This run uses the ASAP7 PDK with modified .lib files. The gates' delay, capacitance and power values were changed, so the results differ from those of the original ASAP7. The other PDK files (.lef, .gds, wire RC) are unchanged.

<file path="src/rtl/eth_pkg.sv">
// Shared Ethernet/ARP constants, receive state encoding and byte helpers.
package eth_pkg;

  localparam logic [15:0] ETHERTYPE_ARP = 16'h0806;
  localparam logic [15:0] ARP_HTYPE     = 16'h0001;
  localparam logic [15:0] ARP_PTYPE     = 16'h0800;
  localparam logic [7:0]  ARP_HLEN      = 8'h06;
  localparam logic [7:0]  ARP_PLEN      = 8'h04;
  localparam logic [1:0]  ARP_OP_REQ    = 2'd1;
  localparam logic [1:0]  ARP_OP_REP    = 2'd2;
  localparam logic [31:0] CRC32_RESIDUE = 32'hDEBB20E3;
  localparam logic [31:0] CRC32_POLY    = 32'hEDB88320;
  localparam logic [7:0]  PREAMBLE      = 8'h55;
  localparam logic [7:0]  SFD           = 8'hD5;

  // Byte offsets (counted from the first byte after SFD) where each field starts.
  localparam int OFF_SRC   = 6;
  localparam int OFF_ETYPE = 12;
  localparam int OFF_HDR   = 14;
  localparam int OFF_SHA   = 22;
  localparam int OFF_SPA   = 28;
  localparam int OFF_THA   = 32;
  localparam int OFF_TPA   = 38;
  localparam int OFF_TAIL  = 42;

  typedef enum logic [3:0] {
    RX_IDLE, RX_PREAMBLE, RX_DST_MAC, RX_SRC_MAC, RX_ETHER_TYPE, RX_ARP_HEADER,
    RX_SHA, RX_SPA, RX_THA, RX_TPA, RX_TAIL, RX_DROP
  } rx_state_t;

  // One byte of reflected CRC32, data consumed LSB first.
  function automatic logic [31:0] crc32_next(input logic [31:0] crc, input logic [7:0] data);
    logic [31:0] c;
    c = crc;
    for (int i = 0; i < 8; i++) begin
      if (c[0] ^ data[i]) c = (c >> 1) ^ CRC32_POLY;
      else                c = c >> 1;
    end
    return c;
  endfunction

  // Expected fixed ARP header bytes 0..6 (htype, ptype, hlen, plen, oper MSB).
  function automatic logic [7:0] arp_hdr_byte(input logic [2:0] idx);
    case (idx)
      3'd0:    return ARP_HTYPE[15:8];
      3'd1:    return ARP_HTYPE[7:0];
      3'd2:    return ARP_PTYPE[15:8];
      3'd3:    return ARP_PTYPE[7:0];
      3'd4:    return ARP_HLEN;
      3'd5:    return ARP_PLEN;
      default: return 8'h00;
    endcase
  endfunction

  // Byte idx (0 = MSB) of a 48-bit MAC address.
  function automatic logic [7:0] mac_byte(input logic [47:0] mac, input logic [2:0] idx);
    logic [47:0] t;
    t = mac << {idx, 3'b000};
    return t[47:40];
  endfunction

  // Byte idx (0 = MSB) of a 32-bit IPv4 address.
  function automatic logic [7:0] ip_byte(input logic [31:0] ip, input logic [1:0] idx);
    logic [31:0] t;
    t = ip << {idx, 3'b000};
    return t[31:24];
  endfunction

endpackage

</file>
<file path="src/rtl/crc32_rx_check.sv">
// Running CRC32 over received bytes; flags when the register holds the good-frame residue.
module crc32_rx_check
  import eth_pkg::*;
(
  input  logic       clk,
  input  logic       rst_n,
  input  logic [7:0] data_byte,
  input  logic       enable,
  input  logic       init,
  output logic       residue_ok
);

  logic [31:0] crc_r;

  // CRC register: init has priority, otherwise fold in each enabled byte.
  always_ff @(posedge clk or negedge rst_n) begin
    if (!rst_n)      crc_r <= 32'hFFFFFFFF;
    else if (init)   crc_r <= 32'hFFFFFFFF;
    else if (enable) crc_r <= crc32_next(crc_r, data_byte);
    else             crc_r <= crc_r;
  end

  assign residue_ok = (crc_r == CRC32_RESIDUE);

endmodule

</file>
<file path="src/rtl/arp_recv.sv">
// ARP frame receiver: parses GMII bytes, filters, checks FCS and reports decoded fields.
module arp_recv
  import eth_pkg::*;
#(
  parameter int PRE_MIN    = 2,
  parameter int MIN_LEN    = 64,
  parameter int MAX_LEN    = 1518,
  parameter int FILTER_TPA = 1
) (
  input  logic        clk,
  input  logic        rst_n,
  input  logic        i_rx_dv,
  input  logic        i_rx_er,
  input  logic [7:0]  i_data,
  input  logic [47:0] i_my_mac,
  input  logic [31:0] i_my_ip,
  output logic        o_arp_valid,
  output logic [1:0]  o_operation,
  output logic [47:0] o_SHA,
  output logic [31:0] o_SPA,
  output logic [47:0] o_THA,
  output logic [31:0] o_TPA,
  output logic        o_crc_err,
  output logic        o_drop
);

  localparam int            CW      = $clog2(MAX_LEN + 2);
  localparam logic [CW-1:0] CNT_SAT = CW'(MAX_LEN + 1);

  rx_state_t     state_r, state_s, nxt_field_s;
  int            last_pos_s, pos_s;
  logic [CW-1:0] cnt_r, cnt_inc_s;
  logic [7:0]    pre_cnt_r;
  logic          mac_miss_r, bc_miss_r, rej_r, rej_all_s;
  logic [1:0]    op_r;
  logic [47:0]   sha_r, tha_r;
  logic [31:0]   spa_r, tpa_r;
  logic          in_frame_s, byte_s, eof_s, crc_ok_s, crc_init_s;
  logic          valid_s, crc_err_s, drop_s;

  assign in_frame_s = (state_r != RX_IDLE) && (state_r != RX_PREAMBLE) && (state_r != RX_DROP);
  assign byte_s     = in_frame_s & i_rx_dv & ~i_rx_er;
  assign eof_s      = in_frame_s & ~i_rx_dv;
  assign pos_s      = int'(cnt_r);
  assign cnt_inc_s  = (cnt_r == CNT_SAT) ? cnt_r : cnt_r + CW'(1);
  // Destination is rejected only if it matched neither our MAC nor broadcast.
  assign rej_all_s  = rej_r | (mac_miss_r & bc_miss_r);
  assign crc_init_s = (state_s == RX_IDLE);

  crc32_rx_check u_crc (
    .clk        (clk),
    .rst_n      (rst_n),
    .data_byte  (i_data),
    .enable     (byte_s),
    .init       (crc_init_s),
    .residue_ok (crc_ok_s)
  );

  // State register.
  always_ff @(posedge clk or negedge rst_n) begin
    if (!rst_n) state_r <= RX_IDLE;
    else        state_r <= state_s;
  end

  // Last byte position of the current field and the field that follows it.
  always_comb begin
    last_pos_s  = -1;
    nxt_field_s = state_r;
    case (state_r)
      RX_DST_MAC:    begin last_pos_s = OFF_SRC - 1;   nxt_field_s = RX_SRC_MAC;    end
      RX_SRC_MAC:    begin last_pos_s = OFF_ETYPE - 1; nxt_field_s = RX_ETHER_TYPE; end
      RX_ETHER_TYPE: begin last_pos_s = OFF_HDR - 1;   nxt_field_s = RX_ARP_HEADER; end
      RX_ARP_HEADER: begin last_pos_s = OFF_SHA - 1;   nxt_field_s = RX_SHA;        end
      RX_SHA:        begin last_pos_s = OFF_SPA - 1;   nxt_field_s = RX_SPA;        end
      RX_SPA:        begin last_pos_s = OFF_THA - 1;   nxt_field_s = RX_THA;        end
      RX_THA:        begin last_pos_s = OFF_TPA - 1;   nxt_field_s = RX_TPA;        end
      RX_TPA:        begin last_pos_s = OFF_TAIL - 1;  nxt_field_s = RX_TAIL;       end
      default:       begin last_pos_s = -1;            nxt_field_s = state_r;       end
    endcase
  end

  // Next-state logic: framing, aborts and field sequencing.
  always_comb begin
    state_s = state_r;
    case (state_r)
      RX_IDLE: begin
        if (i_rx_dv && (i_data == PREAMBLE)) state_s = RX_PREAMBLE;
        else                                 state_s = RX_IDLE;
      end
      RX_PREAMBLE: begin
        if (!i_rx_dv)                                         state_s = RX_IDLE;
        else if (i_rx_er)                                     state_s = RX_DROP;
        else if (i_data == PREAMBLE)                          state_s = RX_PREAMBLE;
        else if ((i_data == SFD) && (int'(pre_cnt_r) >= PRE_MIN)) state_s = RX_DST_MAC;
        else                                                  state_s = RX_DROP;
      end
      RX_DROP: begin
        if (!i_rx_dv) state_s = RX_IDLE;
        else          state_s = RX_DROP;
      end
      RX_DST_MAC, RX_SRC_MAC, RX_ETHER_TYPE, RX_ARP_HEADER, RX_SHA,
      RX_SPA, RX_THA, RX_TPA, RX_TAIL: begin
        if (!i_rx_dv)                         state_s = RX_IDLE;
        else if (i_rx_er)                     state_s = RX_DROP;
        else if (int'(cnt_inc_s) > MAX_LEN)   state_s = RX_DROP;
        else if (pos_s == last_pos_s)         state_s = nxt_field_s;
        else                                  state_s = state_r;
      end
      default: state_s = RX_IDLE;
    endcase
  end

  // Result selection at end of frame, in priority: truncated, rejected, bad FCS, good.
  always_comb begin
    valid_s   = 1'b0;
    crc_err_s = 1'b0;
    drop_s    = 1'b0;
    if (eof_s) begin
      if ((state_r != RX_TAIL) || (pos_s < MIN_LEN)) drop_s    = 1'b1;
      else if (rej_all_s)                            drop_s    = 1'b1;
      else if (!crc_ok_s)                            crc_err_s = 1'b1;
      else                                           valid_s   = 1'b1;
    end else if ((state_r == RX_DROP) && !i_rx_dv) begin
      drop_s = 1'b1;
    end else begin
      drop_s = 1'b0;
    end
  end

  // Byte counter, preamble counter, field checks and shadow field registers.
  always_ff @(posedge clk or negedge rst_n) begin
    if (!rst_n) begin
      cnt_r      <= '0;
      pre_cnt_r  <= 8'd0;
      mac_miss_r <= 1'b0;
      bc_miss_r  <= 1'b0;
      rej_r      <= 1'b0;
      op_r       <= 2'd0;
      sha_r      <= 48'd0;
      spa_r      <= 32'd0;
      tha_r      <= 48'd0;
      tpa_r      <= 32'd0;
    end else if ((state_r == RX_IDLE) || (state_r == RX_PREAMBLE)) begin
      cnt_r      <= '0;
      mac_miss_r <= 1'b0;
      bc_miss_r  <= 1'b0;
      rej_r      <= 1'b0;
      if (state_r == RX_IDLE)
        pre_cnt_r <= 8'd1;
      else if (i_rx_dv && (i_data == PREAMBLE) && (pre_cnt_r != 8'hFF))
        pre_cnt_r <= pre_cnt_r + 8'd1;
    end else if (byte_s) begin
      cnt_r <= cnt_inc_s;
      if (pos_s < OFF_SRC) begin
        mac_miss_r <= mac_miss_r | (i_data != mac_byte(i_my_mac, 3'(pos_s)));
        bc_miss_r  <= bc_miss_r | (i_data != 8'hFF);
      end else if ((pos_s >= OFF_ETYPE) && (pos_s < OFF_HDR)) begin
        if (i_data != ((pos_s == OFF_ETYPE) ? ETHERTYPE_ARP[15:8] : ETHERTYPE_ARP[7:0]))
          rej_r <= 1'b1;
      end else if ((pos_s >= OFF_HDR) && (pos_s < OFF_SHA - 1)) begin
        if (i_data != arp_hdr_byte(3'(pos_s - OFF_HDR))) rej_r <= 1'b1;
      end else if (pos_s == OFF_SHA - 1) begin
        op_r <= i_data[1:0];
        if ((i_data != {6'd0, ARP_OP_REQ}) && (i_data != {6'd0, ARP_OP_REP})) rej_r <= 1'b1;
      end else if ((pos_s >= OFF_SHA) && (pos_s < OFF_SPA)) begin
        sha_r <= {sha_r[39:0], i_data};
      end else if ((pos_s >= OFF_SPA) && (pos_s < OFF_THA)) begin
        spa_r <= {spa_r[23:0], i_data};
      end else if ((pos_s >= OFF_THA) && (pos_s < OFF_TPA)) begin
        tha_r <= {tha_r[39:0], i_data};
      end else if ((pos_s >= OFF_TPA) && (pos_s < OFF_TAIL)) begin
        tpa_r <= {tpa_r[23:0], i_data};
        if ((FILTER_TPA != 0) && (i_data != ip_byte(i_my_ip, 2'(pos_s - OFF_TPA))))
          rej_r <= 1'b1;
      end
    end
  end

  // Registered result pulses; field outputs load only on an accepted frame.
  always_ff @(posedge clk or negedge rst_n) begin
    if (!rst_n) begin
      o_arp_valid <= 1'b0;
      o_crc_err   <= 1'b0;
      o_drop      <= 1'b0;
      o_operation <= 2'd0;
      o_SHA       <= 48'd0;
      o_SPA       <= 32'd0;
      o_THA       <= 48'd0;
      o_TPA       <= 32'd0;
    end else begin
      o_arp_valid <= valid_s;
      o_crc_err   <= crc_err_s;
      o_drop      <= drop_s;
      if (valid_s) begin
        o_operation <= op_r;
        o_SHA       <= sha_r;
        o_SPA       <= spa_r;
        o_THA       <= tha_r;
        o_TPA       <= tpa_r;
      end
    end
  end

endmodule

</file>
<file path="config.mk">
export PLATFORM = asap7
export DESIGN_NAME = arp_recv
export DESIGN_NICKNAME = d
export VERILOG_FILES = /design/src/rtl/eth_pkg.sv /design/src/rtl/crc32_rx_check.sv /design/src/rtl/arp_recv.sv
export SDC_FILE = /design/constraint.sdc
export NUM_CORES = 1
export LEC_CHECK = 0
export BUFFER_PORTS_ARGS = -buffer_cell BUFx2_ASAP7_75t_R
export CAP_MARGIN = 20
export CORE_ASPECT_RATIO = 0.8
export CORE_MARGIN = 1.5
export CORE_UTILIZATION = 64
export CORNER = WC
export DETAILED_ROUTE_END_ITERATION = 16
export GPL_TIMING_DRIVEN = 0
export PLACE_DENSITY = 0.87
export REMOVE_ABC_BUFFERS = 1
export SLEW_MARGIN = 10
export SYNTH_ARGS = -nofsm -noshare
export SYNTH_HDL_FRONTEND = slang
export SYNTH_SLANG_ARGS = --single-unit
export WC_NLDM_LIB_FILES = /design/modified/asap7sc7p5t_AO_RVT_SS_nldm_211120.lib /design/modified/asap7sc7p5t_INVBUF_RVT_SS_nldm_220122.lib /design/modified/asap7sc7p5t_OA_RVT_SS_nldm_211120.lib /design/modified/asap7sc7p5t_SIMPLE_RVT_SS_nldm_211120.lib /design/modified/asap7sc7p5t_SEQ_RVT_SS_nldm_220123.lib
</file>
<file path="constraint.sdc">
# times in ps, capacitances in fF
create_clock -name clk -period 1583 [get_ports clk]
set_clock_uncertainty 10 [all_clocks]
set_input_delay 79.15 -clock clk [delete_from_list [all_inputs] [get_ports clk]]
set_output_delay 79.15 -clock clk [all_outputs]
set_load 0.5 [all_outputs]
</file>
<file path="asap7_excerpts/config.mk">
# Some lines of asap7/config.mk
# The design's config.mk overrides what is set with ?=.
export DONT_USE_CELLS          = *x1p*_ASAP7* *xp*_ASAP7*
export DONT_USE_CELLS          += SDF* ICG*
export PLACE_DENSITY ?= 0.60
export MIN_ROUTING_LAYER       ?= M2
export MIN_CLK_ROUTING_LAYER   ?= M4
export MAX_ROUTING_LAYER       ?= M7
</file>
<file path="asap7_excerpts/tech.lef">
# Some lines of asap7/lef/asap7_tech_1x_201209.lef
LAYER M2
  TYPE ROUTING ;
  DIRECTION HORIZONTAL ;
  WIDTH 0.018 ;
  PITCH 0.045 0.036 ;
END M2
LAYER M3
  TYPE ROUTING ;
  DIRECTION VERTICAL ;
  PITCH 0.036 ;
  WIDTH 0.018 ;
END M3
LAYER M4
  TYPE ROUTING ;
  DIRECTION HORIZONTAL ;
  PITCH 0.048 ;
  WIDTH 0.024 ;
END M4
LAYER M5
  TYPE ROUTING ;
  DIRECTION VERTICAL ;
  PITCH 0.048 ;
  WIDTH 0.024 ;
END M5
LAYER M6
  TYPE ROUTING ;
  DIRECTION HORIZONTAL ;
  PITCH 0.064 ;
  WIDTH 0.032 ;
END M6
LAYER M7
  TYPE ROUTING ;
  DIRECTION VERTICAL ;
  PITCH 0.064 ;
  WIDTH 0.032 ;
  TYPE ROUTING ;
  DIRECTION VERTICAL ;
END M7
# Some lines of asap7/lef/asap7sc7p5t_28_R_1x_220121a.lef
SITE asap7sc7p5t
  CLASS CORE ;
  SIZE 0.054 BY 0.270 ;
END asap7sc7p5t
</file>
<file path="asap7_excerpts/setRC.tcl">
# Some lines of asap7/setRC.tcl
# kohm/um and fF/um, for estimates until the routed wires are extracted.
set_layer_rc -layer M2 -resistance 4.62311E-02 -capacitance 1.84542E-01
set_layer_rc -layer M3 -resistance 3.63251E-02 -capacitance 1.53955E-01
set_layer_rc -layer M4 -resistance 2.03083E-02 -capacitance 1.89434E-01
set_layer_rc -layer M5 -resistance 1.93005E-02 -capacitance 1.71593E-01
set_layer_rc -layer M6 -resistance 1.18619E-02 -capacitance 1.76146E-01
set_layer_rc -layer M7 -resistance 1.25311E-02 -capacitance 1.47030E-01
set_wire_rc -signal -resistance 3.23151E-02 -capacitance 1.73323E-01
set_wire_rc -clock -resistance 5.13971E-02 -capacitance 1.44549E-01
</file>
<file path="asap7_excerpts/modified/cells.lib">
/* modified .lib: these are not the original PDK's values */
/* Excerpt of the modified library that the flow read. It holds, for a selection of cell families,
   the type with the most instances after synthesis of run 1. It also covers part of the worst setup
   path after layout of run 1. Delay tables are given for some arcs of that path, cut to the rows
   and columns near its slews and loads. Of an arc's conditions, only those that set its delay on
   the path are kept. The other tables are samples, cut to their first index points. All files have
   the units and conditions of the first. Everything else is left out. */
/* /design/modified/asap7sc7p5t_AO_RVT_SS_nldm_211120.lib (modified) */
library (asap7sc7p5t_AO_RVT_SS_nldm_211120) {
  delay_model : table_lookup;
  capacitive_load_unit (1,ff);
  leakage_power_unit : "1pW";
  time_unit : "1ps";
  voltage_unit : "1V";
  input_threshold_pct_fall : 50;
  input_threshold_pct_rise : 50;
  nom_voltage : 0.63;
  output_threshold_pct_fall : 50;
  output_threshold_pct_rise : 50;
  slew_lower_threshold_pct_fall : 10;
  slew_lower_threshold_pct_rise : 10;
  slew_upper_threshold_pct_fall : 90;
  slew_upper_threshold_pct_rise : 90;
  lu_table_template (delay_template_7x7_x1) {
    variable_1 : input_net_transition;
    variable_2 : total_output_net_capacitance;
  }
  cell (AO21x1_ASAP7_75t_R) {
    area : 0.08748;
    pin (Y) {
      direction : output;
      function : "(A1 * A2) + (B)";
      timing () {
        related_pin : "B";
        timing_sense : positive_unate;
        timing_type : combinational;
        when : "(!A1 * A2)";
        cell_fall (delay_template_7x7_x1) {
          index_1 ("10, 20, 40, 80");
          index_2 ("0.72, 1.44");
          values ( \
            "24.7429, 28.2554", \
            "26.5245, 30.0457", \
            "30.1016, 33.6246", \
            "35.2642, 39.0425" \
          );
        }
      }
    }
    pin (A1) {
      direction : input;
      capacitance : 0.545376;
      rise_capacitance : 0.545376;
      fall_capacitance : 0.537484;
    }
    pin (A2) {
      direction : input;
      capacitance : 0.559947;
      rise_capacitance : 0.559695;
      fall_capacitance : 0.559947;
    }
    pin (B) {
      direction : input;
      capacitance : 0.560889;
      rise_capacitance : 0.556861;
      fall_capacitance : 0.560889;
    }
  }
  cell (AOI21x1_ASAP7_75t_R) {
    area : 0.11664;
    leakage_power () {
      value : 1645.98;
    }
    pin (Y) {
      direction : output;
      function : "(!A1 * !B) + (!A2 * !B)";
    }
    pin (A1) {
      direction : input;
      capacitance : 1.09122;
      rise_capacitance : 1.08206;
      fall_capacitance : 1.09122;
    }
    pin (A2) {
      direction : input;
      capacitance : 0.938473;
      rise_capacitance : 0.938473;
      fall_capacitance : 0.936089;
    }
    pin (B) {
      direction : input;
      capacitance : 1.13033;
      rise_capacitance : 1.13033;
      fall_capacitance : 1.12809;
    }
  }
}
/* /design/modified/asap7sc7p5t_INVBUF_RVT_SS_nldm_220122.lib (modified) */
library (asap7sc7p5t_INVBUF_RVT_SS_nldm_211120) {
  lu_table_template (delay_template_7x7_x1) {
    variable_1 : input_net_transition;
    variable_2 : total_output_net_capacitance;
  }
  cell (BUFx2_ASAP7_75t_R) {
    area : 0.0729;
    leakage_power () {
      value : 2640.26;
    }
    pin (Y) {
      direction : output;
      function : "A";
    }
    pin (A) {
      direction : input;
      capacitance : 0.43559;
      rise_capacitance : 0.43559;
      fall_capacitance : 0.435482;
    }
  }
  cell (BUFx4f_ASAP7_75t_R) {
    area : 0.11664;
    pin (Y) {
      direction : output;
      function : "A";
      timing () {
        related_pin : "A";
        timing_sense : positive_unate;
        timing_type : combinational;
        cell_rise (delay_template_7x7_x1) {
          index_1 ("20, 40, 80");
          index_2 ("5.76, 11.52, 23.04");
          values ( \
            "43.8617, 56.2235, 80.3909", \
            "52.4846, 64.8332, 89.0357", \
            "65.0112, 77.546, 101.864" \
          );
        }
      }
    }
    pin (A) {
      direction : input;
      capacitance : 0.815806;
      rise_capacitance : 0.815806;
      fall_capacitance : 0.815123;
    }
  }
  cell (INVx1_ASAP7_75t_R) {
    area : 0.04374;
    leakage_power () {
      value : 1145.6;
    }
    pin (Y) {
      direction : output;
      function : "!A";
      timing () {
        related_pin : "A";
        timing_sense : negative_unate;
        timing_type : combinational;
        cell_rise (delay_template_7x7_x1) {
          index_1 ("5, 10, 20");
          index_2 ("0.72, 1.44, 2.88");
          values ( \
            "10.6316, 15.6469, 25.5502", \
            "12.5249, 17.5749, 27.4895", \
            "16.2747, 21.4308, 31.3677" \
          );
        }
      }
    }
    pin (A) {
      direction : input;
      capacitance : 0.636643;
      rise_capacitance : 0.636643;
      fall_capacitance : 0.635923;
    }
  }
}
/* /design/modified/asap7sc7p5t_OA_RVT_SS_nldm_211120.lib (modified) */
library (asap7sc7p5t_OA_RVT_SS_nldm_211120) {
  lu_table_template (delay_template_7x7_x1) {
    variable_1 : input_net_transition;
    variable_2 : total_output_net_capacitance;
  }
  power_lut_template (power_template_7x7_x1) {
    variable_1 : input_transition_time;
    variable_2 : total_output_net_capacitance;
  }
  cell (OA21x2_ASAP7_75t_R) {
    area : 0.10206;
    leakage_power () {
      value : 2570.55;
    }
    pin (Y) {
      direction : output;
      function : "(A1 * B) + (A2 * B)";
      timing () {
        related_pin : "B";
        timing_sense : positive_unate;
        timing_type : combinational;
        when : "(A1 * !A2)";
        cell_rise (delay_template_7x7_x1) {
          index_1 ("40, 80");
          index_2 ("11.52, 23.04, 46.08");
          values ( \
            "60.05, 89.7784, 148.9", \
            "66.9911, 96.7232, 155.85" \
          );
        }
      }
      internal_power () {
        related_pin : "B";
        when : "(!A1 * A2)";
        rise_power (power_template_7x7_x1) {
          index_1 ("5, 10");
          index_2 ("1.44, 2.88, 5.76");
          values ( \
            "0.10737, 0.112087, 0.116481", \
            "0.105868, 0.110418, 0.114889" \
          );
        }
      }
    }
    pin (A1) {
      direction : input;
      capacitance : 0.569436;
      rise_capacitance : 0.564247;
      fall_capacitance : 0.569436;
    }
    pin (A2) {
      direction : input;
      capacitance : 0.602646;
      rise_capacitance : 0.602646;
      fall_capacitance : 0.601781;
    }
    pin (B) {
      direction : input;
      capacitance : 0.590085;
      rise_capacitance : 0.590085;
      fall_capacitance : 0.583357;
    }
  }
}
/* /design/modified/asap7sc7p5t_SIMPLE_RVT_SS_nldm_211120.lib (modified) */
library (asap7sc7p5t_SIMPLE_RVT_SS_nldm_211120) {
  lu_table_template (delay_template_7x7_x1) {
    variable_1 : input_net_transition;
    variable_2 : total_output_net_capacitance;
  }
  power_lut_template (power_template_7x7_x1) {
    variable_1 : input_transition_time;
    variable_2 : total_output_net_capacitance;
  }
  cell (AND2x2_ASAP7_75t_R) {
    area : 0.08748;
    leakage_power () {
      value : 2755.32;
    }
    pin (Y) {
      direction : output;
      function : "(A * B)";
    }
    pin (A) {
      direction : input;
      capacitance : 0.371422;
      rise_capacitance : 0.371422;
      fall_capacitance : 0.362838;
    }
    pin (B) {
      direction : input;
      capacitance : 0.407022;
      rise_capacitance : 0.406607;
      fall_capacitance : 0.407022;
    }
  }
  cell (AND5x1_ASAP7_75t_R) {
    area : 0.11664;
    pin (Y) {
      direction : output;
      function : "(A * B * C * D * E)";
      timing () {
        related_pin : "C";
        timing_sense : positive_unate;
        timing_type : combinational;
        cell_rise (delay_template_7x7_x1) {
          index_1 ("160, 320");
          index_2 ("5.76, 11.52");
          values ( \
            "140.662, 186.995", \
            "161.582, 208.132" \
          );
        }
      }
    }
    pin (A) {
      direction : input;
      capacitance : 0.39925;
      rise_capacitance : 0.3978;
      fall_capacitance : 0.39925;
    }
    pin (B) {
      direction : input;
      capacitance : 0.359461;
      rise_capacitance : 0.359461;
      fall_capacitance : 0.35161;
    }
    pin (C) {
      direction : input;
      capacitance : 0.358362;
      rise_capacitance : 0.358362;
      fall_capacitance : 0.34911;
    }
    pin (D) {
      direction : input;
      capacitance : 0.358123;
      rise_capacitance : 0.358123;
      fall_capacitance : 0.349386;
    }
    pin (E) {
      direction : input;
      capacitance : 0.38968;
      rise_capacitance : 0.38968;
      fall_capacitance : 0.379039;
    }
  }
  cell (NAND2x1_ASAP7_75t_R) {
    area : 0.08748;
    leakage_power () {
      value : 866.915;
    }
    pin (Y) {
      direction : output;
      function : "(!A) + (!B)";
      timing () {
        related_pin : "B";
        timing_sense : negative_unate;
        timing_type : combinational;
        cell_rise (delay_template_7x7_x1) {
          index_1 ("10, 20, 40");
          index_2 ("2.88, 5.76, 11.52");
          values ( \
            "21.8394, 36.1471, 64.5477", \
            "24.5375, 38.9293, 67.3256", \
            "30.2013, 44.5278, 72.8483" \
          );
        }
      }
      internal_power () {
        related_pin : "B";
        rise_power (power_template_7x7_x1) {
          index_1 ("5, 10");
          index_2 ("0.72, 1.44");
          values ( \
            "0.0851587, 0.0878224", \
            "0.0816613, 0.0849965" \
          );
        }
      }
    }
    pin (A) {
      direction : input;
      capacitance : 0.860156;
      rise_capacitance : 0.860156;
      fall_capacitance : 0.829951;
    }
    pin (B) {
      direction : input;
      capacitance : 0.859733;
      rise_capacitance : 0.859647;
      fall_capacitance : 0.859733;
    }
  }
  cell (NOR2x1_ASAP7_75t_R) {
    area : 0.08748;
    leakage_power () {
      value : 2299.3;
    }
    pin (Y) {
      direction : output;
      function : "(!A * !B)";
      timing () {
        related_pin : "B";
        timing_sense : negative_unate;
        timing_type : combinational;
        cell_fall (delay_template_7x7_x1) {
          index_1 ("20, 40");
          index_2 ("0.72, 1.44");
          values ( \
            "19.9425, 24.8725", \
            "26.571, 33.2842" \
          );
        }
      }
    }
    pin (A) {
      direction : input;
      capacitance : 0.761566;
      rise_capacitance : 0.739605;
      fall_capacitance : 0.761566;
    }
    pin (B) {
      direction : input;
      capacitance : 0.77408;
      rise_capacitance : 0.77408;
      fall_capacitance : 0.772684;
    }
  }
  cell (OR3x1_ASAP7_75t_R) {
    area : 0.08748;
    leakage_power () {
      value : 1742.52;
    }
    pin (Y) {
      direction : output;
      function : "(A) + (B) + (C)";
      timing () {
        related_pin : "A";
        timing_sense : positive_unate;
        timing_type : combinational;
        cell_rise (delay_template_7x7_x1) {
          index_1 ("5, 10");
          index_2 ("0.72, 1.44, 2.88");
          values ( \
            "17.1332, 21.4737, 29.7909", \
            "18.6864, 23.0482, 31.4046" \
          );
        }
      }
    }
    pin (A) {
      direction : input;
      capacitance : 0.417376;
      rise_capacitance : 0.417376;
      fall_capacitance : 0.416814;
    }
    pin (B) {
      direction : input;
      capacitance : 0.388286;
      rise_capacitance : 0.383275;
      fall_capacitance : 0.388286;
    }
    pin (C) {
      direction : input;
      capacitance : 0.388682;
      rise_capacitance : 0.381892;
      fall_capacitance : 0.388682;
    }
  }
  cell (TIEHIx1_ASAP7_75t_R) {
    area : 0.04374;
    leakage_power () {
      value : 1.72664;
    }
    pin (H) {
      direction : output;
      function : "1";
    }
  }
  cell (XNOR2x2_ASAP7_75t_R) {
    area : 0.16038;
    leakage_power () {
      value : 5575.93;
    }
    pin (Y) {
      direction : output;
      function : "(A * B) + (!A * !B)";
      timing () {
        related_pin : "A";
        timing_sense : positive_unate;
        timing_type : combinational;
        when : "B";
        cell_rise (delay_template_7x7_x1) {
          index_1 ("5, 10, 20");
          index_2 ("1.44, 2.88, 5.76");
          values ( \
            "36.4153, 43.1357, 54.7475", \
            "37.9265, 44.6494, 56.2622", \
            "40.9051, 47.6156, 59.2321" \
          );
        }
      }
    }
    pin (A) {
      direction : input;
      capacitance : 0.830016;
      rise_capacitance : 0.829267;
      fall_capacitance : 0.830016;
    }
    pin (B) {
      direction : input;
      capacitance : 0.790088;
      rise_capacitance : 0.790088;
      fall_capacitance : 0.711756;
    }
  }
}
/* /design/modified/asap7sc7p5t_SEQ_RVT_SS_nldm_220123.lib (modified) */
library (asap7sc7p5t_SEQ_RVT_SS_nldm_220123) {
  lu_table_template (delay_template_7x7) {
    variable_1 : input_net_transition;
    variable_2 : total_output_net_capacitance;
  }
  power_lut_template (passive_power_template_7x1) {
    variable_1 : input_transition_time;
  }
  cell (DFFASRHQNx1_ASAP7_75t_R) {
    area : 0.37908;
    leakage_power () {
      value : 6407.02;
    }
    pin (QN) {
      direction : output;
      function : "IQN";
      timing () {
        related_pin : "CLK";
        timing_sense : non_unate;
        timing_type : rising_edge;
        cell_fall (delay_template_7x7) {
          index_1 ("20, 40");
          index_2 ("5.76, 11.52, 23.04");
          values ( \
            "118.28, 148.021, 200.943", \
            "124.559, 154.331, 207.237" \
          );
        }
      }
    }
    pin (CLK) {
      direction : input;
      capacitance : 0.390584;
      rise_capacitance : 0.390584;
      fall_capacitance : 0.390056;
      internal_power () {
        when : "(!D * !RESETN * !SETN * !QN)";
        rise_power (passive_power_template_7x1) {
          index_1 ("5, 10, 20");
          values ( \
            "0.167692, 0.16645, 0.164483" \
          );
        }
      }
    }
    pin (D) {
      direction : input;
      capacitance : 0.47503;
      rise_capacitance : 0.47503;
      fall_capacitance : 0.469524;
    }
    pin (RESETN) {
      direction : input;
      capacitance : 0.633622;
      rise_capacitance : 0.633622;
      fall_capacitance : 0.630959;
    }
    pin (SETN) {
      direction : input;
      capacitance : 0.923769;
      rise_capacitance : 0.923769;
      fall_capacitance : 0.92331;
    }
    ff (IQN,IQNN) {
      clear : "!SETN";
      clocked_on : "CLK";
      next_state : "!D";
      preset : "!RESETN";
    }
  }
}
</file>
# results with the modified .lib
### Cells and area after synthesis of run 1, for the excerpt's cell types

Cells by type
* DFFASRHQNx1: number 385, total area 145.946 µm²
* NAND2x1: number 232, total area 20.295 µm²
* INVx1: number 212, total area 9.273 µm²
* OA21x2: number 210, total area 21.433 µm²
* AND2x2: number 151, total area 13.209 µm²
* AOI21x1: number 139, total area 16.213 µm²
* BUFx2: number 103, total area 7.509 µm²
* AO21x1: number 95, total area 8.311 µm²
* XNOR2x2: number 69, total area 11.066 µm²
* NOR2x1: number 42, total area 3.674 µm²
* OR3x1: number 28, total area 2.449 µm²
* AND5x1: number 7, total area 0.816 µm²
* TIEHIx1: number 1, total area 0.044 µm²
* other types (28): number 252, total area 29.539 µm²
* all cells: number 1926, total area 289.778 µm²

### Worst setup path after layout of run 1, arc by arc

Loads are pin plus wire capacitance. Wire resistance can move a delay away from a plain table lookup.

* path kind: reg2reg
* launch clock arrival: 171.0 ps

Arcs
* DFFASRHQNx1: timing arc CLK to QN, edges rise to fall, input wire delay 0.0 ps, slew at the input 29.1 ps, load 15.10 fF, cell delay 165.4 ps
* AND2x2: timing arc A to Y, edges fall to fall, input wire delay 4.1 ps, slew at the input 167.6 ps, load 2.65 fF, cell delay 92.4 ps
* NAND2x1: timing arc B to Y, edges fall to rise, input wire delay 0.1 ps, slew at the input 32.6 ps, load 10.19 fF, cell delay 62.9 ps
* AND3x1: timing arc C to Y, edges rise to rise, input wire delay 3.3 ps, slew at the input 137.8 ps, load 2.11 fF, cell delay 78.9 ps
* OA21x2: timing arc B to Y, edges rise to rise, input wire delay 0.2 ps, slew at the input 50.7 ps, load 37.49 fF, cell delay 124.2 ps
* AND5x1: timing arc C to Y, edges rise to rise, input wire delay 5.9 ps, slew at the input 235.0 ps, load 0.90 fF, cell delay 111.3 ps
* BUFx4f: timing arc A to Y, edges rise to rise, input wire delay 0.1 ps, slew at the input 37.9 ps, load 7.08 fF, cell delay 53.8 ps
* BUFx4f: timing arc A to Y, edges rise to rise, input wire delay 1.8 ps, slew at the input 42.1 ps, load 6.85 fF, cell delay 55.2 ps
* BUFx4f: timing arc A to Y, edges rise to rise, input wire delay 0.2 ps, slew at the input 40.3 ps, load 6.99 fF, cell delay 54.9 ps
* BUFx4f: timing arc A to Y, edges rise to rise, input wire delay 0.9 ps, slew at the input 40.9 ps, load 7.28 fF, cell delay 55.6 ps
* BUFx6f: timing arc A to Y, edges rise to rise, input wire delay 0.8 ps, slew at the input 42.7 ps, load 6.22 fF, cell delay 48.2 ps
* BUFx6f: timing arc A to Y, edges rise to rise, input wire delay 1.3 ps, slew at the input 28.7 ps, load 6.86 fF, cell delay 43.6 ps
* NOR2x1: timing arc B to Y, edges rise to fall, input wire delay 0.8 ps, slew at the input 29.7 ps, load 0.64 fF, cell delay 22.5 ps
* AO21x1: timing arc B to Y, edges fall to fall, input wire delay 0.1 ps, slew at the input 31.6 ps, load 0.69 fF, cell delay 28.5 ps

* arrival: 1187.9 ps
* required time: 1737.3 ps
* slack: 549.4 ps

# results with the modified .lib
==> flow_metrics.tcl, run 1 <==
set metrics [dict create \
    worstHoldStart "i_data[4]" \
    routedWlPerCell_um 2.260 \
    ctsRootBufferMaster "BUFx8" \
    multi_input_area_um2 124.5 \
    fin_util_pct 77.27 \
    crit_family "simple AND/OR/NAND/NOR gates" \
    synth_seq_cells 385 \
    grt_pass1_vias 18118 \
    pin_count 257 \
    ys_top_cells_by_area "DFFASRHQNx1, OA21x2, NAND2x1, AOI21x1, AND2x2" \
    max_freq_mhz 967.5 \
    reg2regPathDepth 13 \
    setup.worst_path.end_class "flip-flop" \
    clock_latency_ps 175 \
    yosys.area.top_type "DFFASRHQNx1" \
    syn_area_um2 289.8 \
    hp-class "in2reg" \
    cts_setup_buffers 0 \
    crit_path_top_delay_cell "DFFASRHQNx1" \
    postSynth.asyncResetShare_pct 100.0 \
    ir_worst_vdd_mv 0.5938 \
    rrSetupSlack_ps 549 \
    period_share_pct 65.29 \
    arrival_ps 1188 \
    wirelength_um 6152 \
    viasPerCell 7.388 \
    cp_cell_sequence "AND2x2 -> NAND2x1 -> AND3x1 -> OA21x2 -> AND5x1 -> BUFx4f -> BUFx4f -> BUFx4f -> BUFx4f -> BUFx6f -> BUFx6f -> NOR2x1 -> AO21x1" \
    cts_tree "done" \
    drt_iter0_drc 568 \
    wirelength_m2_um 1993 \
    r2r-end "tha_r[1]" \
    path_clk_slew_ps 29 \
    synth-main-ff-cell "DFFASRHQNx1" \
    rsz0062_at_grt "false" \
    worst_pin_slew_ps 235.8 \
    cp_common_cell "BUFx4f" \
    synthTopCellsByCount "DFFASRHQNx1, NAND2x1, INVx1, OA21x2, AND2x2" \
    die_h_um 22.03 \
    yosys_warnings 1 \
    track_usage_pct 12.32 \
    power_density_nw_per_um2 1042 \
    hold_violations 0 \
    slew_violations 0 \
    clock_sinks 385 \
    avgSynthCellArea_um2 0.1505 \
    crit_buf_inv 6 \
    num-nets-final 2657 \
    final_layout_size_suffix_gt1_share_pct 36.29 \
    num-fill-cells 2006 \
    slowest_delay_ps 165 \
    cts_htree_levels 1 \
    cap_violations 0 \
    grt_first_pass_wirelength_um 9640 \
    wl_m3_um 3198 \
    fin_crit_ps 1034 \
    rows 70 \
    antenna_left 0 \
    hold_buffers 13 \
    drc 0 \
    hpwlAfterDp_um 4589 \
    die-area_um2 590.2 \
    synth.most_common_cell "DFFASRHQNx1" \
    status "finished clean" \
    hold_path_depth 3 \
    worstSetupStartpointType "flip-flop" \
    regArea_um2 145.9 \
    synth_cell_type_count 41 \
    overflow 0 \
    syn_inst 1926 \
    num_vias 20110 \
    worstPathMaxFanout 47 \
    diodes 0 \
    dr.pass1.iters 4 \
    synth.top_cell.area_share_pct 50.36 \
    r2r_start "state_r[3]" \
    core_area_um2 449.1 \
    hold-path-endpoint "tpa_r[4]" \
    clock_path_buffers 3 \
    gp_congestion 0.5924 \
    io_buffers 256 \
    grt_max_degree 58 \
    critPathRequiredTime_ps 1737 \
    initial_core_util_pct 64.53 \
    slew_headroom_pct 26.31 \
    power.total_uw 361.7 \
    cts_buffers 23 \
    final-setup-viol-count 0 \
    ys_seq_area_share_pct 50.36 \
    area_delta_synth_final_pct 19.74 \
    dr_wl_m4_um 738 \
    p_leak_nw 5200 \
    die_w_um 26.79 \
    path_class "reg2reg" \
]
flip-flops by register name, indices dropped and copies added, names as in the netlist, 2 cells and up:
name,cells
cnt_r,11
o_SPA,32
sha_r,48
spa_r,32
o_SHA,48
pre_cnt_r,8
state_r,4
op_r,2
o_TPA,32
o_THA,48
u_crc.crc_r,32
o_operation,2
tpa_r,32
tha_r,48
metal layers:
layer / GRT usage (%) / part of all wire (%) / vias to the layer above
M7: 0 / 0 / -
M6: 0 / 0.016 / 0
M5: 2.341 / 3.6 / 2
M4: 2.503 / 12 / 258
M3: 26.52 / 52 / 1574
M2: 28.74 / 32 / 11160
M1: - / - / 7116
area by class of cell:
class | instances | share of cell area, %
Tie cell | 385 | 4.853
Sequential cell | 385 | 42.06
Timing Repair Buffer | 360 | 10.20
Multi-Input combinational cell | 1198 | 35.88
Inverter | 212 | 2.681
Clock buffer | 34 | 2.899
Clock inverter | 8 | 0.2563
Tap cell | 140 | 1.177
worst max path at each step:
stage                          start        end  slack, ps  depth (start not counted)
after floorplan           state_r[2]   o_SHA[0]      -1171                          5
after global placement    state_r[2]  o_SHA[44]      -1673                          5
after detailed placement  state_r[3]   tha_r[1]        574                         13
after CTS                 state_r[3]   tha_r[1]        569                         13
after global routing      state_r[3]   tha_r[1]        518                         13
final                     state_r[3]   tha_r[1]        549                         13
power by group:
group          internal, mW  switching [mW]
sequential            0.148         0.00375
clock                0.0634          0.0742
combinational        0.0287          0.0381
through the flow:
step | setup WS [ps] | cells | hold slack (ps) | area [um^2] | TNS, ps
detailed placement | 574.1 | 2665 | 64.48 | 334.7 | 0
floorplan | -1171 | 2180 | 30.16 | 296.4 | -190751
finish | 549.4 | 2722 | 8.594 | 347.0 | 0
global placement | -1673 | 2576 | 61.70 | 319.2 | -279164
global route | 518.1 | 2722 | 0.3247 | 347.0 | 0
CTS | 569.0 | 2720 | 4.392 | 346.7 | 0
tightest hold or removal path, stage by stage:
cell and delay, ps:
BUFx2 29, BUFx2 70, AO21x1 36
kinds of logic (layout without fill, tap and decap cells):
kind of cell	after synthesis	count (layout)	synth area share (%)
buf+inv	342	614	6.707
compound gates	529	529	19.78
flops	385	385	50.36
simple gates	576	576	17.98
xor+xnor	93	93	5.152
other cells	1	385	0.01509
cell usage in the layout, fill, tap and decap left out, types with 3 or more instances in the layout:
cell,Yosys,layout
NOR2x1,42,42
AND5x1,7,7
OR3x1,28,28
XNOR2x2,69,69
AND4x1,15,15
BUFx10,0,9
AND2x2,151,151
DFFASRHQNx1,385,385
OR5x1,3,3
AOI21x1,139,139
BUFx24,0,11
BUFx4f,0,20
BUFx16f,0,22
BUFx3,22,3
BUFx2,103,269
AO31x2,4,4
BUFx12,0,5
OR2x2,23,23
NAND2x1,232,232
BUFx8,0,4
BUFx6f,5,49
AND3x1,44,44
AO22x1,4,4
XOR2x2,23,23
AO21x1,95,95
OAI21x1,21,21
OA31x2,5,5
OA211x2,15,15
AO211x2,3,3
OR4x1,23,23
INVx2,0,6
OA21x2,210,210
INVx1,212,210
AO21x2,20,20
TIEHIx1,1,385
AO32x1,5,5
(Power assumes the default switching activity.)
==> run 2: changes to the inputs <==
Settings changed: CORE_UTILIZATION 64 to 59, PLACE_DENSITY 0.87 to 0.81.
Clock period 1583 ps to 970 ps, I/O delays scaled along.
# results with the modified .lib
==> run 2 against run 1 <==
Power increased by 56%. Critical endpoint is now tha_r[36]. Highest routed layer unchanged. Largest cell class unchanged. Die area up 7.4%. Cell area barely moved. Critical path type unchanged.
==> flow_metrics.tcl, run 2 (synthesized netlist as in run 1, its figures left out) <==
set metrics [dict create \
    p_seq_share_pct 44.1 \
    power.total_uw 564.7 \
    num-fill-cells 2328 \
    hp-class "in2async" \
    cts_tree "done" \
    cts_htree_levels 1 \
    antenna_left 0 \
    io_buffers 256 \
    path_clk_slew_ps 29 \
    max_freq_mhz 1089 \
    viasPerCell 7.272 \
    worst_pin_slew_ps 221.2 \
    p_leak_nw 5175 \
    slew_violations 0 \
    dr.pass1.iters 4 \
    grt_first_pass_wirelength_um 9806 \
    rows 72 \
    final_cell_mix "DFFASRHQNx1, TIEHIx1, BUFx2" \
    critPathRequiredTime_ps 1117 \
    die_w_um 27.78 \
    die_h_um 22.82 \
    hold_violations 0 \
    final-setup-viol-count 0 \
    rsz0062_at_grt "false" \
    worstPathMaxFanout 24 \
    clock_path_buffers 3 \
    clock_latency_ps 177 \
    cp-endpoint "tha_r[36]" \
    multi_input_area_um2 124.6 \
    clock_sinks 385 \
    area_delta_synth_final_pct 19.67 \
    drt_iter0_drc 613 \
    switching_share_pct 33.45 \
    rrSetupSlack_ps 52 \
    reg2regPathDepth 11 \
    status "finished clean" \
    wirelength_um 6279 \
    whs_ps 7.144 \
    switchingPower_uw 188.9 \
    routedWlPerCell_um 2.288 \
    path_class "reg2reg" \
    regArea_um2 145.9 \
    pin_count 257 \
    setup.worst_path.end_class "flip-flop" \
    grt_pass1_vias 18032 \
    fin_crit_ps 918.1 \
    track_usage_pct 11.74 \
    gp_congestion 0.5970 \
    final_layout_size_suffix_gt1_share_pct 36.73 \
    cts_buffers 23 \
    arrival_ps 1065 \
    grt_max_degree 59 \
    period_share_pct 94.65 \
    share_comb_of_total_power_pct 20.4 \
    p_int_uw 370.6 \
    overflow 0 \
    power_density_nw_per_um2 1628 \
    r2r_start "state_r[3]" \
    num_vias 19954 \
    initial_core_util_pct 60.27 \
    power_frac_clock_pct 35.6 \
    ctsRootBufferMaster "BUFx8" \
    drc 0 \
    num-nets-final 2675 \
    core_area_um2 480.8 \
    ir_worst_vdd_mv 0.9864 \
    diodes 0 \
    r2r-end "tha_r[36]" \
    cap_violations 0 \
    critPathLaunch "state_r[3]" \
    hpwlAfterDp_um 4549 \
    die-area_um2 633.9 \
    slew_headroom_pct 30.86 \
    worstSetupStartpointType "flip-flop" \
]
-- run 2: changes by cell type in the layout (fill, tap and decap cells not counted), sizes merged --
cell / change
BUF: +13
INV: +4
OA21: +1
-- run 2: cell type report --
class / count / share of cell area, %
Tap cell: 144 / 1.211
Inverter: 212 / 2.687
Clock buffer: 30 / 2.291
Multi-Input combinational cell: 1199 / 35.93
Clock inverter: 12 / 0.3027
Timing Repair Buffer: 377 / 10.64
Sequential cell: 385 / 42.09
Tie cell: 385 / 4.856
-- run 2: layer usage --
layer,track usage (%),up-vias,routed length [um]
M7,0,-,0
M5,2.019,14,197
M2,27.63,10993,2017
M3,24.81,1543,3206
M6,0,0,10
M4,2.895,249,846
M1,-,7155,-
-- run 2: repair_timing --
action / 4_1_cts / 5_1_grt
cloned: 1 / 0
hold buffers: 23 / 0
setup buffers: 0 / 4
endpoints found under the setup margin: 6 / 6
hold endpoints to repair: 135 / 0
-- run 2: worst min-delay path by stage --
stage / startpoint / endpoint / slack (ps) / cells after the start
floorplan: rst_n / u_crc.crc_r[0] / -0.5 / 0
global route: rst_n / o_TPA[19] / 1 / 5
global placement: mac_miss_r / mac_miss_r / 62 / 1
finish: rst_n / o_TPA[19] / 7 / 5
detailed placement: mac_miss_r / mac_miss_r / 64 / 1
CTS: i_rx_er / state_r[3] / 0.02 / 5
-- run 2: stage by stage --
stage | TNS (ps) | worst slack [ps] | std cells | utilization, % | area, um^2
6_report | 0 | 51.88 | 2744 | 72.13 | 346.8
5_1_grt | 0 | 32.81 | 2744 | 72.13 | 346.8
4_1_cts | 0 | 19.20 | 2740 | 72.04 | 346.4
3_5_place_dp | -34.90 | -7.126 | 2674 | 69.79 | 335.5
3_3_place_gp | -620552 | -2292 | 2580 | 66.41 | 319.3
2_1_floorplan | -293573 | -1784 | 2180 | - | 296.4
-- run 2: worst max-delay path, cell delays in order (launching register included) --
cell	delay, ps
DFFASRHQNx1	134
AND2x2	79
NAND2x1	66
AND3x1	90
OA21x2	91
AND5x1	134
BUFx6f	67
BUFx4f	51
BUFx4f	54
BUFx4f	50
BUFx4f	50
AOI21x1	15
-- run 2: power by group through the flow --
stage               combinational [mW]  sequential, mW  clock [mW]
floorplan                       0.0744           0.255           0
finish                           0.115           0.249       0.201
detailed placement               0.110           0.256           0
CTS                              0.112           0.250       0.201
global route                     0.121           0.249       0.212
global placement                 0.103           0.262           0
==> run 3: changes to the inputs <==
Settings changed: ABC_AREA set to 1, CORE_UTILIZATION 59 to 60, PLACE_DENSITY 0.81 to not set, PLACE_DENSITY_LB_ADDON set to 0.25.
# results with the modified .lib
==> run 3 against run 2 <==
Worst hold slack better by 7.4 ps. Highest routed layer is now M5. Sequential power down 12%. First-iteration DRC count up 12%. Non-clock buffer count down 12. Clock power up 4%. Critical path depth up 4. Combinational power up 51%. Cell area up 2.5%. Global-route usage down 0.54 points. Die area up 1.4%. Final cell count up 5.9%. Area after synthesis up 3.3%.
==> flow_metrics.tcl, run 3 <==
set metrics [dict create \
    routedWlPerCell_um 2.076 \
    final_layout_size_suffix_gt1_share_pct 22.17 \
    worstSetupStartpointType "flip-flop" \
    placedCellCount 2832 \
    power.total_uw 600.8 \
    finalNonFillerCells 2907 \
    switching_share_pct 40.90 \
    clock_latency_ps 176 \
    worstHoldStart "i_my_ip[24]" \
    cts_buffers 23 \
    postSynth.asyncResetShare_pct 100.0 \
    wl_m3_um 3070 \
    arrival_ps 994 \
    cts_tree "done" \
    cap_violations 0 \
    max_freq_mhz 1154 \
    cts_htree_levels 1 \
    hpwlAfterDp_um 4454 \
    fin_util_pct 72.25 \
    rsz0062_at_grt "false" \
    synth-main-ff-cell "DFFASRHQNx1" \
    r2r_start "state_r[1]" \
    synth_comb_area_leader "compound AO/OA/AOI/OAI gates" \
    synthTopCellsByCount "DFFASRHQNx1, INVx1, NAND2x1, OAI21x1, AO21x1" \
    hold_path_depth 9 \
    synth-simple-area-share_pct 17.49 \
    grt_max_degree 60 \
    period_share_pct 89.37 \
    critPathRequiredTime_ps 1097 \
    path_clk_slew_ps 29 \
    post_cts_resized 0 \
    die_h_um 22.98 \
    diodes 0 \
    synth_compound_area_share_pct 19.84 \
    power_frac_clock_pct 34.7 \
    avgSynthCellArea_um2 0.1433 \
    share_comb_of_total_power_pct 28.9 \
    grt_first_pass_wirelength_um 9575 \
    hold-path-endpoint "rej_r" \
    die_w_um 27.97 \
    clock_sinks 385 \
    overflow 0 \
    synth.top_cell.area_share_pct 48.76 \
    dr_wl_m4_um 693 \
    clock_path_buffers 3 \
    antenna_left 0 \
    power_density_nw_per_um2 1691 \
    hp-class "in2reg" \
    path_class "reg2reg" \
    r2r-end "o_SHA[44]" \
    yosys_warnings 1 \
    syn_area_um2 299.3 \
    grt_pass1_vias 18238 \
    wirelength_m2_um 2070 \
    place_area_um2 343.0 \
    syn_inst 2089 \
    num-nets-final 2838 \
    final-setup-viol-count 0 \
    rows 73 \
    yosys.area.top_type "DFFASRHQNx1" \
    reg2regPathDepth 15 \
    pin_count 257 \
    status "finished clean" \
    synth_seq_cells 385 \
    io_buffers 256 \
    ys_seq_area_share_pct 48.76 \
    worstPathMaxFanout 17 \
    whs_ps 14.55 \
    p_int_uw 349.3 \
    slew_headroom_pct 11.08 \
    synthXorXnorAreaFrac_pct 4.340 \
    core_area_um2 491.7 \
    rrSetupSlack_ps 103 \
    dr.pass1.iters 4 \
    setup.worst_path.end_class "flip-flop" \
    final_cell_mix "DFFASRHQNx1, TIEHIx1, INVx1" \
    slew_violations 0 \
    initial_core_util_pct 60.87 \
    synth.most_common_cell "DFFASRHQNx1" \
    drt_iter0_drc 685 \
    drc 0 \
    fin_area_um2 355.3 \
    synth_cell_type_count 40 \
    switchingPower_uw 245.7 \
    gp_congestion 0.5709 \
    ir_worst_vdd_mv 1.345 \
    viasPerCell 6.922 \
    num-fill-cells 2401 \
    worst_pin_slew_ps 284.5 \
    track_usage_pct 11.20 \
    synthAdderAreaFrac_pct 0 \
    hold_violations 0 \
    cts_setup_buffers 0 \
    ctsRootBufferMaster "BUFx8" \
    area_delta_synth_final_pct 18.69 \
    p_leak_nw 5752 \
    num_vias 20121 \
    die-area_um2 642.7 \
    wirelength_um 6036 \
    fin_crit_ps 866.9 \
    p_seq_share_pct 36.3 \
    ys_top_cells_by_area "DFFASRHQNx1, OAI21x1, NAND2x1, AO21x1, NOR2x1" \
]
-- run 3: logic make-up (layout without fill, tap and decap cells) --
family / after synthesis / count (layout)
other: 1 / 385
AO/OA/AOI/OAI: 560 / 560
XOR/XNOR: 81 / 81
AND/OR/NAND/NOR: 576 / 576
flip-flops: 385 / 385
buffers and inverters: 486 / 774
-- run 3: how the worst max path moves through the flow --
| stage | from | endpoint |
|---|---|---|
| 2_1_floorplan | state_r[1] | sha_r[0] |
| 3_3_place_gp | rst_n | u_crc.crc_r[8] |
| 3_5_place_dp | state_r[1] | o_SHA[42] |
| 4_1_cts | state_r[1] | o_SHA[42] |
| 5_1_grt | state_r[1] | o_SHA[42] |
| 6_report | state_r[1] | o_SHA[44] |
-- run 3: per-stage QoR --
stage / setup TNS, ps / setup WS [ps]
after global placement: -377874 / -884.7
after detailed placement: 0 / 133.4
after CTS: 0 / 118.4
after floorplan: -91106 / -440.0
final: 0 / 103.1
after global routing: 0 / 86.24
-- run 3: metal layers --
layer  vias up  share of wire, %  GRT usage, %
M1        7434                 -             -
M2       11150                34         26.96
M3        1309                51         23.53
M4         228                11         2.261
M5           0               3.3         2.031
M6           0                 0             0
M7           -                 0             0
-- run 3: power groups by stage --
stage,logic (mW),clock network (mW),registers (mW)
2_1_floorplan,0.129,0,0.225
3_3_place_gp,0.158,0,0.230
3_5_place_dp,0.169,0,0.223
4_1_cts,0.173,0.211,0.218
5_1_grt,0.183,0.222,0.218
6_report,0.174,0.209,0.218
-- run 3: worst max-delay path, stage by stage (launching register included) --
cell         delay [ps]
DFFASRHQNx1         148
INVx4                42
NAND2x1              31
NOR2x1               41
AND3x1               49
AND2x2               46
INVx1                14
OR2x2                62
BUFx12f              67
BUFx12f              53
BUFx12f              51
BUFx12f              51
BUFx12f              51
BUFx12               60
NAND2x1              17
OAI21x1              10
-- run 3: what timing repair did --
item / 4_1_cts / 5_1_grt
hold endpoints to repair: 94 / 0
hold buffers: 35 / 0
endpoints found under the setup margin: 0 / 0
-- run 3: area by class of cell --
cell class,instances,area (um^2),area share [%]
Tap cell,146,4.257,1.198
Timing Repair Buffer,365,37.44,10.54
Inverter,369,16.37,4.608
Tie cell,385,16.84,4.740
Clock buffer,33,8.894,2.503
Clock inverter,7,0.8019,0.2257
Sequential cell,385,145.9,41.08
Multi-Input combinational cell,1217,124.7,35.11
